`src/rtl/band_mixer.sv`:
```
// Band mixer: multiplies each carrier band by its envelope with one shared multiplier
// and sums the bands into a saturated 32-bit sample. Define BAND_GAIN_EN for per-band Q1.15 gain.
module band_mixer #(
    parameter int N_FILTERS = 8,
    parameter int FRAC_BITS = 24
) (
    input  logic               clk_in,
    input  logic               rst_in,
    input  logic               valid_in,
    input  logic signed [31:0] carrier_in  [N_FILTERS],
    input  logic signed [31:0] envelope_in [N_FILTERS],
`ifdef BAND_GAIN_EN
    input  logic        [15:0] band_gain_in [N_FILTERS],
`endif
    output logic signed [31:0] sample_out,
    output logic               valid_out,
    output logic               busy_out,
    output logic               overrun_out
);

    localparam int IDX_W = (N_FILTERS > 1) ? $clog2(N_FILTERS) : 1;
    localparam logic [IDX_W-1:0] LAST_IDX = IDX_W'(N_FILTERS - 1);
    localparam logic signed [63:0] SAT_MAX = 64'sh0000_0000_7FFF_FFFF;
    localparam logic signed [63:0] SAT_MIN = 64'shFFFF_FFFF_8000_0000;

    typedef enum logic [1:0] {
        IDLE,
        MAC,
        OUT
    } state_t;

    state_t             state;
    logic signed [31:0] snap_c [N_FILTERS];
    logic signed [31:0] snap_e [N_FILTERS];
`ifdef BAND_GAIN_EN
    logic        [15:0] snap_g [N_FILTERS];
    logic signed [63:0] g_ext;
`endif
    logic [IDX_W-1:0]   idx;
    logic signed [63:0] acc;
    logic signed [63:0] c_ext;
    logic signed [63:0] e_ext;
    logic signed [63:0] term;
    logic signed [31:0] sat_val;

    // One band term per cycle from the shared multiplier; >>> floors toward -inf.
    always_comb begin
        c_ext = snap_c[idx];
        e_ext = snap_e[idx];
        term  = (c_ext * e_ext) >>> FRAC_BITS;
`ifdef BAND_GAIN_EN
        g_ext = {48'd0, snap_g[idx]};
        term  = (term * g_ext) >>> 15;
`endif
    end

    always_comb begin
        if (acc > SAT_MAX) begin
            sat_val = 32'h7FFF_FFFF;
        end else if (acc < SAT_MIN) begin
            sat_val = 32'h8000_0000;
        end else begin
            sat_val = acc[31:0];
        end
    end

    always_ff @(posedge clk_in or posedge rst_in) begin
        if (rst_in) begin
            state       <= IDLE;
            idx         <= '0;
            acc         <= '0;
            sample_out  <= '0;
            valid_out   <= 1'b0;
            busy_out    <= 1'b0;
            overrun_out <= 1'b0;
            for (int i = 0; i < N_FILTERS; i++) begin
                snap_c[i] <= '0;
                snap_e[i] <= '0;
`ifdef BAND_GAIN_EN
                snap_g[i] <= '0;
`endif
            end
        end else begin
            valid_out   <= 1'b0;
            // busy_out is still high during OUT, so a frame arriving then is dropped too.
            overrun_out <= valid_in && busy_out;
            case (state)
                IDLE: begin
                    if (valid_in) begin
                        for (int i = 0; i < N_FILTERS; i++) begin
                            snap_c[i] <= carrier_in[i];
                            snap_e[i] <= envelope_in[i];
`ifdef BAND_GAIN_EN
                            snap_g[i] <= band_gain_in[i];
`endif
                        end
                        acc      <= '0;
                        idx      <= '0;
                        busy_out <= 1'b1;
                        state    <= MAC;
                    end
                end
                MAC: begin
                    acc <= acc + term;
                    idx <= idx + IDX_W'(1);
                    if (idx == LAST_IDX) begin
                        state <= OUT;
                    end
                end
                OUT: begin
                    sample_out <= sat_val;
                    valid_out  <= 1'b1;
                    busy_out   <= 1'b0;
                    state      <= IDLE;
                end
                default: state <= IDLE;
            endcase
        end
    end

endmodule

```
`config.mk`:
```
export PLATFORM = ihp-sg13g2
export DESIGN_NAME = band_mixer
export DESIGN_NICKNAME = d
export VERILOG_FILES = /design/src/rtl/band_mixer.sv
export SDC_FILE = /design/constraint.sdc
export NUM_CORES = 2
export LEC_CHECK = 0
export BUFFER_PORTS_ARGS = -buffer_cell sg13g2_buf_2
export CORE_UTILIZATION = 65
export DETAILED_ROUTE_END_ITERATION = 6
export GPL_ROUTABILITY_DRIVEN = 0
export PLACE_DENSITY = 0.85
export SYNTH_ARGS = -nofsm -noshare
export SYNTH_HDL_FRONTEND = slang
export SYNTH_SLANG_ARGS = --single-unit
```
`constraint.sdc`:
```
create_clock -name clk_in -period 12.25 [get_ports clk_in]
set_clock_uncertainty 0.05 [all_clocks]
set_input_delay 0.6125 -clock clk_in [delete_from_list [all_inputs] [get_ports clk_in]]
set_output_delay 0.6125 -clock clk_in [all_outputs]
set_load 0.02 [all_outputs]
```
# Word-level counts from Yosys, hierarchy flattened

Cells that the tools add are included.

Flip-flop bits (word level): 616
Latch bits: 0
RAM bits: 0
Bits in read-only memories: 0
Input port bits: 515
Output and inout bits: 35
Logic and storage cells: 61
Memories kept: 0

Add/subtract/negate cells: 2
Multiply operators: 1
Div/mod/pow operators: 0
$lt $le $gt $ge: 3
Eq/ne operators: 5
Shift operators: 0
Multiplexer cells: 18
Bitwise logic cells: 1
Reductions and logical operators: 8

Operators by type and width:

| cell                                                          | number |
|---|---|
| binary-select mux 32 bit (select 3 bit)                       | 2 |
| two-way mux 32 bit                                            | 6 |
| case mux 64 bit (2 select lines)                              | 1 |
| adder 64 x 40 -> 64 bit                                       | 1 |
| > comparator 64 x 32 -> 1 bit (second input constant)         | 1 |
| less-than comparator 64 x 32 -> 1 bit (second input constant) | 1 |
| multiplier 32 x 32 -> 64 bit                                  | 1 |
| two-way mux 64 bit                                            | 1 |
| AND reduction 2 bit                                           | 4 |
| case mux 3 bit (2 select lines)                               | 1 |
| >= comparator 4 bit (second input constant)                   | 1 |
| two-way mux 2 bit                                             | 2 |
| != test 2 bit (second input constant)                         | 2 |
| NOT 3 -> 4 bit                                                | 1 |
| case mux 2 bit (2 select lines)                               | 1 |
| nonzero test 2 bit                                            | 2 |
| adder 3 x 1 -> 3 bit (second input constant)                  | 1 |
| == test 3 bit (second input constant)                         | 1 |
| two-way mux 3 bit                                             | 1 |
| == test 2 x 1 -> 1 bit (second input constant)                | 1 |
| == test 2 bit (second input constant)                         | 1 |
| logical NOT 2 bit                                             | 1 |
| two-way mux 1 bit                                             | 2 |
| case mux 1 bit (2 select lines)                               | 1 |
| logical AND 1 bit                                             | 1 |

# Logic depth before layout (Yosys ltp)

Depth after elaboration: 7
Depth in mapped cells: 73
Gate-level depth less buffers: 49

# Worst setup path before layout

Ideal clock, no wire load.

Path kind: reg2reg
From: register idx[0]
To: register acc[51]
Setup time: 0.119 ns
Data arrival time: 7.203 ns
Data required time: 12.081 ns
Setup slack: 4.878 ns
Cell stages (with the launch flop): 66
Path buffers: 16
Period minus slack after synthesis: 7.372 ns
Path through: dfrbpq_1 buf_16 buf_16 mux4_1 buf_2 mux2_1 buf_4 buf_8 buf_16 buf_16 buf_8 nand2_1 a21o_1 o21ai_1 buf_2 xor2_1 xnor2_1 xnor2_1 [30 not listed] a221oi_1 o21ai_1 a21oi_2 o21ai_1 a21oi_2 o21ai_1 a21o_2 buf_8 a21oi_1 o21ai_1 a21oi_2 a21oi_1 a221oi_1 a22oi_1 buf_8 a22oi_1 mux2_1 a21o_1

Cells in the longest elaborated chain, start to end: 7
Elaborated cells on any way between the ends: 10
Those cells by class: add/sub (1); mul (1); mux (7); bitwise (1)

Ends and longest elaborated chain:

| element                                                    | RTL line | text |
|---|---|---|
| start: declaration                                         | 39       | `logic [IDX_W-1:0] idx;` |
| start signal: assignment                                   | 105      | `idx <= idx + IDX_W'(1);` |
| NOT 3 -> 4 bit (not written as such) *                     | 48, 49   |  |
| binary-select mux 32 bit (select 3 bit) (on tied branches) | 48, 49   |  |
| two-way mux 32 bit (on tied branches) (2 in series)        | 48, 49   |  |
| multiplier 32 x 32 -> 64 bit *                             | 50       | `term = (c_ext * e_ext) >>> FRAC_BITS;` |
| adder 64 x 40 -> 64 bit *                                  | 104      | `acc <= acc + term;` |
| case mux 64 bit (2 select lines) *                         | 87       | `case (state)` |
| end signal: assignment                                     | 104      |  |
| end: declaration                                           | 40       | `logic signed [63:0] acc;` |

Every way passes the cells marked *; elsewhere a longest branch is shown, timed or not. The select of a mux whose other input is x is not followed.
A chain may end at the register's enable or synchronous reset.

# Worst setup path in the final report

From: register idx[0]
To: register acc[49]

Same word-level chain as after synthesis.

==> summary.txt <==
Clocking
  • Clock Path Buffers: 3
  • CTS Hold Bufs: 0
  • Setup Fix Bufs, Post-CTS: 0
  • CTS Buf Count: 95
  • Root Buffer: buf_16
  • Clock sinks: about 620
  • Post-CTS Resized: 0
  • # H-tree levels: 4
  • Worst skew pair latency: 370 ps
  • Clock Pin Slew Worst Setup and Hold Paths: ~30 ps
  • CTS tree: built

Logic synthesis
  • Register bit count reported by yosys: around 620
  • Post-synth top cells: 1839 x nand2_1, 1543 x xnor2_1, 1051 x o21ai_1, 912 x buf_1, 734 x nor2_1
  • Syn Nets: 12900
  • Post-Syn Instances: ~12000
  • Distinct cells, synth: 42
  • Synth Cell Area: approximately 160000 um^2
  • Predominant post-synthesis flop cell: dfrbpq_1
  • Top-area cell type share of the netlist area: 0.187
  • Area leader, netlist: dfrbpq_1
  • Synth Area per Inst: 13.0 um^2
  • Yosys warnings: 1
  • Largest cells by area after synthesis: dfrbpq_1 19%, xnor2_1 14%, nand2_1 8.3%
  • Most common cell in the netlist: nand2_1
  • Sequential share of the synthesized area: 0.187

Route
  • Vias: approximately 89000
  • Post-route ant nets: 0
  • Avg WL per Cell: approximately 33 um
  • First drt pass iteration count: 5
  • Starting DRT DRC Count: around 8500
  • Average vias per placed instance: between 7 and 8
  • Final WL: between 400000 and 500000 um
  • Residual DRC: 0

Die
  • Die Y: 533 um
  • Row count: 131
  • Horiz. Die Dim: about 530 um
  • Floorplan Core Area: roughly 250000 um^2
  • Tapcell Cnt: 0
  • Starting Density: 0.655
  • I/O Pins: between 500 and 600
  • Area of the die: 284000 um^2

STA
  • Pins over their fanout limit: 1
  • Fin crit period: 10810 ps
  • Final Max Slew Viols: 0
  • Fin crit share: 0.883
  • RSZ-0062 raised after global routing: false
  • Setup TNS: 0 ps
  • Final Hold Viols: 0
  • Slew @ Worst Pin: about 920 ps
  • Fmax: ~90 MHz
  • # setup viols final: 0
  • Max-slew headroom: 0.633

GRT
  • Remaining Overflow, GRT: 0
  • Vias in the first global route: 82300
  • Initial antenna violation count: 0
  • Total GRT Usage: 0.178
  • Largest net degree at the start of global routing: 17
  • First-pass GRT wire length: between 600000 and 700000 um

Critical path
  • Setup crit end kind: flip-flop
  • Crit path DAT: ~11000 ps
  • Slowest stage delay, CP: ~330 ps
  • Worst path slowest cell: buf_1
  • CP top delay family: compound AO/OA/AOI/OAI gates
  • Crit Path Class: flip-flop to flip-flop
  • CP most frequent cell: o21ai_1
  • Worst path bufs/invs: 12
  • Critical Path RT: between 10000 and 15000 ps
  • CP Launch Type: flip-flop
  • Crit Path Max Fanout: 8

Placement
  • Port-buffer cells: 549
  • HPWL after detailed placement: 335000 um

Run
  • Max Cap Viol: 0

Hold path
  • Min-delay worst type: flip-flop to flip-flop

Layout
  • Area delta synth->final: -1.47%
  • Total Nets Final: about 13000
  • Layout cell share with drive strength beyond 1: 0.0598
  • Number of diodes: 0

Outcome
  • Status: finished with violations
  • Failing checks: fanout limit
==> flip-flops by register name (all words and copies together), names as in the netlist <==
name / cells
acc: 64
busy_out: 1
idx: 3
overrun_out: 1
sample_out: 32
snap_c: 256
snap_e: 256
state: 2
valid_out: 1
==> cell type report <==
type                    instances  area [um^2]
multi-input cells            9950       112000
fillers                     12200        87500
flip-flops and latches        616        30200
repair buffers               1424        11300
clock buffers                  97         4400
inverters                     248         1360
clock inverters                 2         21.8
==> layout by cell type (no fill, tap or decap), drive strengths merged, types with 216 or more instances in the layout <==
cell type	count
mux2	668
a21o	405
inv	250
xor2	568
dfrbpq	616
o21ai	1051
nor2	743
buf	1521
nand4	216
xnor2	1543
and2	280
a21oi	735
nand2	1852
nand3	348
a22oi	274
==> routing by layer <==
| layer | global-route usage | part of all wire | wire (um) | vias up |
|---|---|---|---|---|
| Metal5 | 0.00509 | 0.010 | 4290 | - |
| Metal3 | 0.285 | 0.44 | 182000 | 6253 |
| Metal2 | 0.402 | 0.42 | 175000 | 41200 |
| Metal1 | - | - | - | 41800 |
| Metal4 | 0.0351 | 0.12 | 50900 | 257 |
==> worst min-delay path, cell delays in order (launching register included) <==
cell and delay [ps]:
dfrbpq_1 170, nand2_1 40, o21ai_1 40
==> metrics by stage <==
step / cells / hold WS [ps] / setup WS, ps / utilization / area (um^2)
6_report: 12300 / 227 / 1440 / 0.645 / 159000
5_1_grt: 12300 / 225 / 616 / 0.645 / 159000
4_1_cts: 12300 / 201 / 1620 / 0.645 / 159000
3_5_place_dp: 12200 / 225 / 1810 / 0.627 / 155000
3_3_place_gp: 12200 / 220 / 2250 / 0.627 / 155000
2_1_floorplan: 12400 / 221 / 1050 / - / 161000
==> worst paths after layout <==
| kind | end | cells after the start | slack [ps] | from |
|---|---|---|---|---|
| max | acc[49] | 59 | 1440 | idx[0] |
| min | sample_out[16] | 2 | 230 | sample_out[16] |
| max reg2reg | acc[49] | 59 | 1440 | idx[0] |
| min reg2reg | sample_out[16] | 2 | 230 | sample_out[16] |
| max in group asynchronous | snap_e[3] | 12 | 9090 | rst_in |
| min in group asynchronous | snap_e[44] | 3 | 730 | rst_in |
==> cells by family after synthesis <==
family,synth area share
xor+xnor,0.190
mux,0.108
compound gates,0.162
buf+inv,0.121
flops,0.187
simple gates,0.232
Power is not shown: default switching activity piles up to over one toggle a cycle in this logic, so the estimate is an artifact.
